`src/rtl/if_fetch_stage.sv`:
```
// Instruction-fetch stage: owns the PC, drives the combinational instruction
// memory and loads the IF/ID pipeline register; handles stall, redirect and halt.
module if_fetch_stage #(
   parameter int unsigned          PC_W       = 4,
   parameter int unsigned          INSTR_W    = 32,
   parameter logic [INSTR_W-1:0]   NOP_INSTR  = '0,
   parameter logic [INSTR_W-1:0]   HALT_INSTR = '1
) (
   input  logic               clk,
   input  logic               rst_n,
   input  logic               stall_i,
   input  logic               branch_taken_i,
   input  logic [PC_W-1:0]    branch_target_i,
   input  logic               jump_i,
   input  logic [PC_W-1:0]    jump_target_i,
   output logic [PC_W-1:0]    imem_addr_o,
   output logic               imem_read_o,
   input  logic [INSTR_W-1:0] imem_data_i,
   output logic [INSTR_W-1:0] ifid_instr_o,
   output logic [PC_W-1:0]    ifid_pc_o,
   output logic [PC_W-1:0]    ifid_pc_plus1_o,
   output logic               ifid_valid_o,
   output logic               halted_o
);

   typedef enum logic [1:0] {S_BOOT, S_RUN, S_HALT} state_e;

   state_e             state_q, state_d;
   logic [PC_W-1:0]    pc_q, pc_d;
   logic [INSTR_W-1:0] instr_q, instr_d;
   logic [PC_W-1:0]    ifid_pc_q, ifid_pc_d;
   logic [PC_W-1:0]    ifid_pc1_q, ifid_pc1_d;
   logic               valid_q, valid_d;

   logic               redirect;
   logic [PC_W-1:0]    target;
   logic [PC_W-1:0]    pc_inc;

   assign redirect = jump_i | branch_taken_i;
   assign target   = jump_i ? jump_target_i : branch_target_i;
   assign pc_inc   = pc_q + 1'b1;

   always_ff @(posedge clk or negedge rst_n) begin
      if (!rst_n) begin
         state_q    <= S_BOOT;
         pc_q       <= '0;
         instr_q    <= NOP_INSTR;
         ifid_pc_q  <= '0;
         ifid_pc1_q <= '0;
         valid_q    <= 1'b0;
      end else begin
         state_q    <= state_d;
         pc_q       <= pc_d;
         instr_q    <= instr_d;
         ifid_pc_q  <= ifid_pc_d;
         ifid_pc1_q <= ifid_pc1_d;
         valid_q    <= valid_d;
      end
   end

   always_comb begin
      state_d    = state_q;
      pc_d       = pc_q;
      instr_d    = instr_q;
      ifid_pc_d  = ifid_pc_q;
      ifid_pc1_d = ifid_pc1_q;
      valid_d    = valid_q;

      // A redirect behaves identically in every state and outranks stall.
      if (redirect) begin
         pc_d       = target;
         instr_d    = NOP_INSTR;
         ifid_pc_d  = '0;
         ifid_pc1_d = '0;
         valid_d    = 1'b0;
         state_d    = S_RUN;
      end else begin
         case (state_q)
            S_BOOT: state_d = S_RUN;
            S_RUN: begin
               if (!stall_i) begin
                  instr_d    = imem_data_i;
                  ifid_pc_d  = pc_q;
                  ifid_pc1_d = pc_inc;
                  valid_d    = 1'b1;
                  if (imem_data_i == HALT_INSTR) state_d = S_HALT;
                  else                           pc_d    = pc_inc;
               end
            end
            // The halt word keeps valid for its entry cycle only.
            S_HALT:  valid_d = 1'b0;
            default: state_d = S_BOOT;
         endcase
      end
   end

   assign imem_addr_o     = pc_q;
   assign imem_read_o     = (state_q != S_HALT);
   assign ifid_instr_o    = instr_q;
   assign ifid_pc_o       = ifid_pc_q;
   assign ifid_pc_plus1_o = ifid_pc1_q;
   assign ifid_valid_o    = valid_q;
   assign halted_o        = (state_q == S_HALT);

endmodule

```
`config.mk`:
```
export PLATFORM = ihp-sg13g2
export DESIGN_NAME = if_fetch_stage
export DESIGN_NICKNAME = d
export VERILOG_FILES = /design/src/rtl/if_fetch_stage.sv
export SDC_FILE = /design/constraint.sdc
export NUM_CORES = 1
export LEC_CHECK = 0
export BUFFER_PORTS_ARGS = -buffer_cell sg13g2_buf_4
export CORE_MARGIN = 30
export CORE_UTILIZATION = 40
export CTS_CLUSTER_DIAMETER = 200
export DETAILED_ROUTE_END_ITERATION = 6
export PLACE_DENSITY = 0.77
export REMOVE_ABC_BUFFERS = 1
export SYNTH_ARGS = -nofsm -noshare
export SYNTH_HDL_FRONTEND = slang
export SYNTH_SLANG_ARGS = --single-unit
```
`constraint.sdc`:
```
create_clock -name clk -period 2.88 [get_ports clk]
set_clock_uncertainty 0.1 [all_clocks]
set_input_delay 0.288 -clock clk [delete_from_list [all_inputs] [get_ports clk]]
set_output_delay 0.288 -clock clk [all_outputs]
set_load 0.02 [all_outputs]
```
==> impl_metrics.json, run 1 <==
{
  "synth_xor_area_share_pct": 0.7045,
  "wl_um": 10720,
  "cts-root-to-sink-buffers": 2,
  "final_design_area_no_fill_um2": 5552,
  "synthSimpleGateAreaFrac_pct": 26.24,
  "cts.root.buffer_cell": "buf_4",
  "reg2regPathDepth": 6,
  "die_height_um": 161.5,
  "crit_required_ns": 2.49,
  "worst_pin_slew_ns": 0.2316,
  "routed_via_count": 2072,
  "coreArea_um2": 9907,
  "placed_cells_incl_taps": 347,
  "timing.critical_path.cells": "buf_1 > nor2b_1 > inv_1 > buf_4",
  "report.final.setup_viol": 0,
  "route.detailed.drc": 0,
  "syn-cell-area_um2": 4121,
  "largest_family_of_logic_cells_by_synthesized_area": "simple AND/OR/NAND/NOR gates",
  "cp_data_arrival_time_ns": 0.98,
  "placement.setup.worst_slack_ns": 1.391,
  "layout.nets": 403,
  "grt_use_total_pct": 5.684,
  "grt_max_degree": 9,
  "finalWorstPathRequiredPeriod_ns": 1.369,
  "status": "complete, no violations",
  "minimum_setup_slack_in_the_final_design_ns": 1.511,
  "post_cts_hold_buffer_count": 0,
  "clock_tree.htree_level_count": 3,
  "antenna_cells_inserted": 0,
  "rsz0062_at_grt": "no",
  "tritoncts": "done",
  "layout-drive-gt1-share_pct": 29.41,
  "postPlaceCellArea_um2": 5416,
  "vias_per_cell": 5.804,
  "yosys-mux-area-fraction_pct": 0,
  "start_util_pct": 41.59,
  "critical_path.startpoint_type": "flop",
  "first_global_vias": 2229,
  "fin_total_pwr_mw": 1.318,
  "grt_pass1_wl_um": 16020,
  "worst_setup_path_end_kind": "output port",
  "cts-buffers-inserted": 9,
  "total_of_fill_cells_in_the_finished_design": 568,
  "antenna_found_initial": 0,
  "tritoncts_num_sinks": 47,
  "hp-class": "input port to flop",
  "syn_area_per_cell_um2": 16.68,
  "synthDistinctLibCells": 29,
  "ctsResizeCount": 0,
  "yosys_warnings": 1,
  "netlist_instances": 247,
  "avgRoutedWirePerCell_um": 30.02,
  "final.setup.tns_ns": 0,
  "syn_to_final_growth_pct": 34.74,
  "final_min_period_over_clock_period_pct": 47.53,
  "fmax_ghz": 0.7305,
  "place.detailed.hpwl_um": 9146,
  "cts.repair_timing.setup_buffer_count": 0,
  "max_cap_viol_count": 0,
  "taps": 0,
  "ff_latch_area_um2": 2302,
  "number_of_search_and_repair_iterations_in_the_first_detailed_routing_pass": 4,
  "area_occupied_by_multi_input_gates_um2": 1600,
  "fp.dieArea_um2": 26080,
  "overflow": 0,
  "crit_path_max_cell_delay_ns": 0.21,
  "clock_transition_time_at_the_flip_flop_clock_pins_of_the_worst_setup_and_hold_paths_ns": 0.05,
  "fin_hold_ws_ns": 0.1292,
  "path_max_fanout": 8,
  "number_of_antenna_violating_nets_in_the_routed_design": 0,
  "drt_iter0_markers": 114,
  "synth_seq_cells": 47,
  "drv_fanout": 0,
  "routability_congestion": 0.5352,
  "io_pins": 92,
  "insertion_delay_of_the_later_clocked_pin_in_the_worst_skew_pair_ns": 0.23,
  "critical-path-slowest-cell": "nor2b_1",
  "vdd_drop_max_uv": 3449,
  "total_leakage_power_nw": 302.9,
  "finalNonFillerCells": 357,
  "pwr_density_cell_nw_per_um2": 237.5,
  "final_util_pct": 56.04,
  "setup.worst_path.class": "flop to output port",
  "floorplan.rows": 26,
  "synth-seq-area-share_pct": 55.88,
  "relSlewSlack_pct": 90.76,
  "worst_hold_depth": 3,
  "report.final.hold_viol_count": 0,
  "buffers_added_on_ports": 91,
  "synth-compound-area-share_pct": 11.89,
  "floorplan.die.width_um": 161.5,
  "drv_slew": 0
}
[cell usage after synthesis, drive strengths merged]
cell type | count | area [um^2]
and2 | 1 | 9.072
a221oi | 3 | 43.55
nand2b | 4 | 41.73
nand2 | 78 | 566.1
and3 | 1 | 12.70
nand4 | 8 | 87.09
xnor2 | 1 | 14.52
or4 | 2 | 30.84
o21ai | 8 | 72.58
dfrbpq | 47 | 2302
nor3 | 5 | 45.36
a22oi | 1 | 10.85
buf | 16 | 206.8
inv | 2 | 10.89
nor4 | 6 | 87.09
a21oi | 40 | 362.9
xor2 | 1 | 14.52
nor2b | 3 | 27.22
nor2 | 12 | 90.72
nand3 | 3 | 27.22
or2 | 2 | 18.14
nand3b | 3 | 38.10
[cell families (layout without fill, tap and decap cells)]
| kind of cell | after synthesis | in the layout |
|---|---|---|
| and+or+nand+nor | 128 | 128 |
| DFF | 47 | 47 |
| AOI/OAI and AO/OA | 52 | 52 |
| buffers and inverters | 18 | 128 |
| xor gates and xnor gates | 2 | 2 |
[routing by layer]
metal | up-vias | GRT usage (%) | wire length, um
Metal1 | 1100 | - | -
Metal2 | 942 | 14.51 | 5731
Metal3 | 30 | 8.857 | 4785
Metal4 | 0 | 0 | 199
Metal5 | - | 0 | 0
[state kept, by name, indices dropped and copies added, names as in the netlist]
signal           flops
state_q              2
ifid_pc_plus1_o      4
ifid_pc_o            4
imem_addr_o          4
ifid_instr_o        32
ifid_valid_o         1
[placed cells by master, fill, tap and decap left out]
master	count
nor2b_1	3
nand3_1	3
inv_1	3
buf_4	100
xor2_1	1
or4_1	1
a21oi_1	40
and2_1	1
nand2b_1	3
o21ai_1	8
or4_2	1
a22oi_1	1
nand2b_2	1
a221oi_1	3
nor2_1	11
nor2_2	1
xnor2_1	1
or2_1	2
nand2_1	78
nor4_1	4
dfrbpq_1	47
and3_1	1
nor3_1	5
nand4_1	8
nand3b_1	3
buf_1	25
nor4_2	2
[area by class of cell]
| type | count | share of cell area, % |
|---|---|---|
| clock buffers | 9 | 2.353 |
| flip-flops and latches | 47 | 41.47 |
| clock inverters | 1 | 0.09804 |
| inverters | 2 | 0.1961 |
| multi-input cells | 182 | 28.82 |
| repair buffers | 116 | 27.06 |
[worst max-delay path, delay by kind of cell (launching register included)]
kind,cells,cell delay (ns)
flops,1,0.19
buf+inv,3,0.36
simple gates,1,0.21
[path summary, 6_finish.rpt]
path / start / endpoint / slack (ns)
max: state_q[1] / imem_read_o / 1.51
min: imem_data_i[17] / ifid_instr_o[17] / 0.13
max reg2reg: state_q[0] / imem_addr_o[0] / 1.58
min reg2reg: ifid_instr_o[19] / ifid_instr_o[19] / 0.20
max in group asynchronous: rst_n / ifid_pc_plus1_o[3] / 1.76
min in group asynchronous: rst_n / ifid_instr_o[6] / 0.16
[power breakdown]
| part | internal [mW] | switching, mW |
|---|---|---|
| Sequential | 0.906 | 0.0135 |
| Clock | 0.116 | 0.134 |
| Combinational | 0.0729 | 0.0760 |
Note: power is estimated with default switching activity, not from simulation.
==> run 2, diff against run 1 <==
- clock period: 2.88 -> 1.28 ns (I/O delays scaled with it)
==> impl_metrics.json, run 2 (synthesis gave the netlist of run 1 again) <==
{
  "relSlewSlack_pct": 90.66,
  "postPlaceCellArea_um2": 5472,
  "rsz0062_at_grt": "no",
  "fp.dieArea_um2": 26080,
  "number_of_antenna_violating_nets_in_the_routed_design": 0,
  "place.detailed.hpwl_um": 9044,
  "io_pins": 92,
  "report.final.hold_viol_count": 0,
  "first_global_vias": 2382,
  "pwr_density_cell_nw_per_um2": 494.6,
  "avgRoutedWirePerCell_um": 29.26,
  "tritoncts_num_sinks": 47,
  "drt_iter0_markers": 93,
  "route.detailed.drc": 0,
  "timing.critical_path.cells": "dlygate4sd3_1 > nand4_1 > buf_1 > nor4_2 > nand2_2 > a221oi_1",
  "antenna_found_initial": 0,
  "vias_per_cell": 5.861,
  "die_height_um": 161.5,
  "clock_tree.htree_level_count": 3,
  "layout-drive-gt1-share_pct": 26.70,
  "largest_register_ffs": 32,
  "worst_r2r_startpoint": "state_q[1]",
  "crit_required_ns": 1.26,
  "finalWorstPathRequiredPeriod_ns": 1.222,
  "drv_fanout": 0,
  "hp-class": "input port to flop",
  "crit_path_max_cell_delay_ns": 0.37,
  "grt_max_degree": 9,
  "fin_total_pwr_mw": 3.039,
  "crit-reg2reg-capture": "ifid_instr_o[29]",
  "clock_transition_time_at_the_flip_flop_clock_pins_of_the_worst_setup_and_hold_paths_ns": 0.04,
  "worst_hold_depth": 4,
  "final.setup.tns_ns": 0,
  "reg2regPathDepth": 5,
  "routed_via_count": 2327,
  "max_cap_viol_count": 0,
  "insertion_delay_of_the_later_clocked_pin_in_the_worst_skew_pair_ns": 0.22,
  "antenna_cells_inserted": 0,
  "final_design_area_no_fill_um2": 6145,
  "drv_slew": 0,
  "path_depth": 6,
  "cts.root.buffer_cell": "buf_4",
  "floorplan.die.width_um": 161.5,
  "buffers_inverters_on_critical_path": 2,
  "status": "complete, no violations",
  "buffers_added_on_ports": 91,
  "tritoncts": "done",
  "routability_congestion": 0.5307,
  "path_delay_family": "buffers and inverters",
  "start_util_pct": 41.59,
  "most_frequent_standard_cell_in_the_layout_excluding_fill_and_tap_cells": "buf_4",
  "report.final.setup_viol": 0,
  "path_max_fanout": 3,
  "syn_to_final_growth_pct": 49.14,
  "floorplan.rows": 26,
  "cts-buffers-inserted": 9,
  "setup.worst_path.end": "imem_addr_o[1]",
  "total_leakage_power_nw": 279.6,
  "overflow": 0,
  "final_min_period_over_clock_period_pct": 95.43,
  "grt_pass1_wl_um": 17340,
  "reg2reg_setup_slack_ns": 0.18,
  "number_of_search_and_repair_iterations_in_the_first_detailed_routing_pass": 4,
  "cts-root-to-sink-buffers": 2,
  "taps": 0,
  "coreArea_um2": 9907,
  "mostFrequentLayoutCells": "buf_4, nand2_1, dfrbpq_1, a21oi_1, dlygate4sd3_1",
  "cp_data_arrival_time_ns": 1.20,
  "vdd_drop_max_uv": 6744,
  "worst_pin_slew_ns": 0.2341,
  "setup.worst_path.class": "input port to flop",
  "critical_path.startpoint_type": "input port",
  "worst_setup_path_end_kind": "flop",
  "wl_um": 11620,
  "fmax_ghz": 0.8186,
  "critical-path-slowest-cell": "dlygate4sd3_1",
  "fin_hold_ws_ns": 0.08835,
  "layout.nets": 443,
  "critPathLaunch": "imem_data_i[30]",
  "grt_use_total_pct": 6.021
}
==> run 2: what timing repair did <==
item | 4_1_cts | 5_1_grt
resized for setup | 0 | 2
endpoints found under the setup margin | 0 | 4
hold endpoints to repair | 35 | 0
setup buffers | 0 | 1
hold buffers | 35 | 0
==> run 2: layout make-up <==
class | instances | area (um^2)
Fill cell | 523 | 3761
Sequential cell | 47 | 2302
Timing Repair Buffer | 156 | 2092
Multi-Input combinational cell | 182 | 1604
Clock buffer | 9 | 130.6
Inverter | 2 | 10.89
Clock inverter | 1 | 5.443
==> run 2: how the worst min path moves through the flow <==
stage / from / end / slack, ns
CTS: branch_target_i[3] / imem_addr_o[3] / 0.08
global placement: ifid_pc_o[1] / ifid_pc_o[1] / 0.19
floorplan: rst_n / ifid_instr_o[0] / 0.13
finish: branch_target_i[3] / imem_addr_o[3] / 0.09
detailed placement: ifid_instr_o[10] / ifid_instr_o[10] / 0.19
global route: branch_target_i[3] / imem_addr_o[3] / 0.09
==> run 2: stage by stage <==
stage,setup slack [ns],util [%],cells
2_1_floorplan,0.08497,-,231
4_1_cts,0.01285,62.38,399
5_1_grt,0.009284,62.03,397
3_3_place_gp,0.09096,55.24,354
6_report,0.05846,62.03,397
3_5_place_dp,0.05117,55.24,354
==> run 2: power breakdown <==
group | switching, mW | internal (mW) | total, mW
Sequential | 0.0314 | 2.04 | 2.07
Clock | 0.304 | 0.261 | 0.565
Combinational | 0.184 | 0.221 | 0.405
Total | 0.519 | 2.52 | 3.04
==> run 2: tightest hold or removal path, delay by kind of cell <==
kind | cells | cell delay (ns)
buf+inv | 1 | 0.05
simple gates | 2 | 0.13
compound gates | 1 | 0.07
==> run 2: per-layer routing <==
| layer | vias up | GRT usage [%] | wire, um |
|---|---|---|---|
| Metal1 | 1180 | - | - |
| Metal2 | 1088 | 15.88 | 6490 |
| Metal3 | 59 | 8.990 | 4896 |
| Metal4 | 0 | 0 | 232 |
| Metal5 | - | 0 | 0 |
==> run 3, diff against run 2 <==
- CORE_UTILIZATION: 40 -> 43
- PLACE_DENSITY: 0.77 -> 0.81
==> impl_metrics.json, run 3 (synthesis gave the netlist of run 1 again) <==
{
  "reg2regPathDepth": 5,
  "final.setup.tns_ns": 0,
  "status": "complete, no violations",
  "pwr_density_cell_nw_per_um2": 491.2,
  "mostFrequentLayoutCells": "buf_4, nand2_1, dfrbpq_1, a21oi_1, dlygate4sd3_1",
  "grt_use_total_pct": 6.349,
  "hp-class": "input port to flop",
  "critical_path.startpoint_type": "input port",
  "layout-drive-gt1-share_pct": 27.86,
  "fmax_ghz": 0.7884,
  "grt_pass1_wl_um": 17020,
  "place.detailed.hpwl_um": 8993,
  "layout.nets": 448,
  "clock_transition_time_at_the_flip_flop_clock_pins_of_the_worst_setup_and_hold_paths_ns": 0.04,
  "fp.dieArea_um2": 24930,
  "antenna_cells_inserted": 0,
  "max_cap_viol_count": 0,
  "routed_via_count": 2358,
  "wl_um": 11720,
  "routability_congestion": 0.5479,
  "report.final.hold_viol_count": 0,
  "critPathLaunch": "imem_data_i[14]",
  "clock_tree.htree_level_count": 3,
  "vias_per_cell": 5.866,
  "worst_setup_path_end_kind": "flop",
  "worst_pin_slew_ns": 0.2558,
  "avgRoutedWirePerCell_um": 29.15,
  "critical-path-slowest-cell": "dlygate4sd3_1",
  "minimum_setup_slack_in_the_final_design_ns": 0.01156,
  "use_metal4_pct": 0.09295,
  "reg2reg_setup_slack_ns": 0.23,
  "timing.critical_path.cells": "dlygate4sd3_1 > buf_4 > nand4_1 > or4_2 > o21ai_1 > and3_1",
  "grt_max_degree": 9,
  "syn_to_final_growth_pct": 50.95,
  "report.final.setup_viol": 0,
  "drt_iter0_markers": 207,
  "coreArea_um2": 9208,
  "die_height_um": 157.9,
  "taps": 0,
  "relSlewSlack_pct": 89.80,
  "vdd_drop_max_uv": 4829,
  "most_frequent_standard_cell_in_the_layout_excluding_fill_and_tap_cells": "buf_4",
  "final_min_period_over_clock_period_pct": 99.10,
  "worstHoldEndpoint": "imem_addr_o[3]",
  "io_pins": 92,
  "start_util_pct": 44.75,
  "metal2_usage_pct": 16.34,
  "crit-reg2reg-capture": "imem_addr_o[1]",
  "buffers_added_on_ports": 91,
  "setup.worst_path.class": "input port to flop",
  "antenna_found_initial": 0,
  "drv_fanout": 0,
  "tritoncts_num_sinks": 47,
  "cp_data_arrival_time_ns": 1.28,
  "tritoncts": "done",
  "drv_slew": 0,
  "cts-root-to-sink-buffers": 2,
  "total_leakage_power_nw": 236.9,
  "insertion_delay_of_the_later_clocked_pin_in_the_worst_skew_pair_ns": 0.22,
  "path_max_fanout": 5,
  "floorplan.die.width_um": 157.9,
  "min_from": "branch_target_i[3]",
  "number_of_search_and_repair_iterations_in_the_first_detailed_routing_pass": 4,
  "route.detailed.drc": 0,
  "rsz0062_at_grt": "yes",
  "worst_hold_depth": 4,
  "first_global_vias": 2402,
  "crit_path_max_cell_delay_ns": 0.36,
  "cts.root.buffer_cell": "buf_4",
  "largest_register_ffs": 32,
  "placement.setup.worst_slack_ns": 0.08229,
  "number_of_antenna_violating_nets_in_the_routed_design": 0,
  "crit_required_ns": 1.29,
  "cts-buffers-inserted": 9,
  "overflow": 0,
  "global_route.peak_usage_layer": "Metal2",
  "finalWorstPathRequiredPeriod_ns": 1.268,
  "routing_usage_on_metal3_pct": 9.729,
  "floorplan.rows": 25,
  "worst_r2r_startpoint": "state_q[0]"
}
run 3: changes by cell type in the layout (fill, tap and decap cells not counted), sizes merged:
cell / change
buf: +5
dlygate4sd3: +1
dlygate4sd2: -1
run 3: per-stage QoR:
step | power, mW | std cells | hold slack [ns] | utilization (%) | instance area, um^2
final | 3.055 | 402 | 0.08341 | 67.55 | 6220
after global routing | 3.163 | 402 | 0.08838 | 67.55 | 6220
after CTS | 3.078 | 402 | 0.07510 | 67.66 | 6231
after detailed placement | 2.447 | 357 | 0.1926 | 59.98 | 5523
after global placement | 2.439 | 357 | 0.1898 | 59.98 | 5523
after floorplan | 2.211 | 231 | 0.1250 | - | 3914
run 3: where the power goes:
part / internal, mW / switching (mW)
Clock: 0.261 / 0.307
Sequential: 2.04 / 0.0314
Combinational: 0.229 / 0.189
run 3: layout make-up:
class	instances	area [um^2]
clock inverters	1	5.443
clock buffers	9	130.6
fillers	454	2988
multi-input cells	182	1604
inverters	2	10.89
repair buffers	161	2166
flip-flops and latches	47	2302
run 3: critical path: cells and delay by family:
| kind | cells | cell delay (ns) |
|---|---|---|
| simple gates | 3 | 0.59 |
| buf+inv | 2 | 0.45 |
| compound gates | 1 | 0.11 |
run 3: what timing repair did:
item                                    4_1_cts  5_1_grt
setup buffers                                 0        2
hold buffers                                 35        0
hold endpoints to repair                     35        0
gates resized for setup                       0        1
endpoints found under the setup margin        0        4
run 3: worst max path at each step:
stage                                end  slack (ns)  cells after the start
final                     imem_addr_o[0]        0.01                      6
after detailed placement  imem_addr_o[2]        0.08                      5
after global placement    imem_addr_o[2]        0.12                      5
after CTS                 imem_addr_o[2]       0.003                      6
after global routing      imem_addr_o[0]       -0.02                      7
after floorplan               state_q[1]        0.08                      4
run 3: layer usage:
layer	wire, um	vias up
Metal3	5159	63
Metal4	414	2
Metal1	-	1193
Metal5	2	-
Metal2	6144	1100
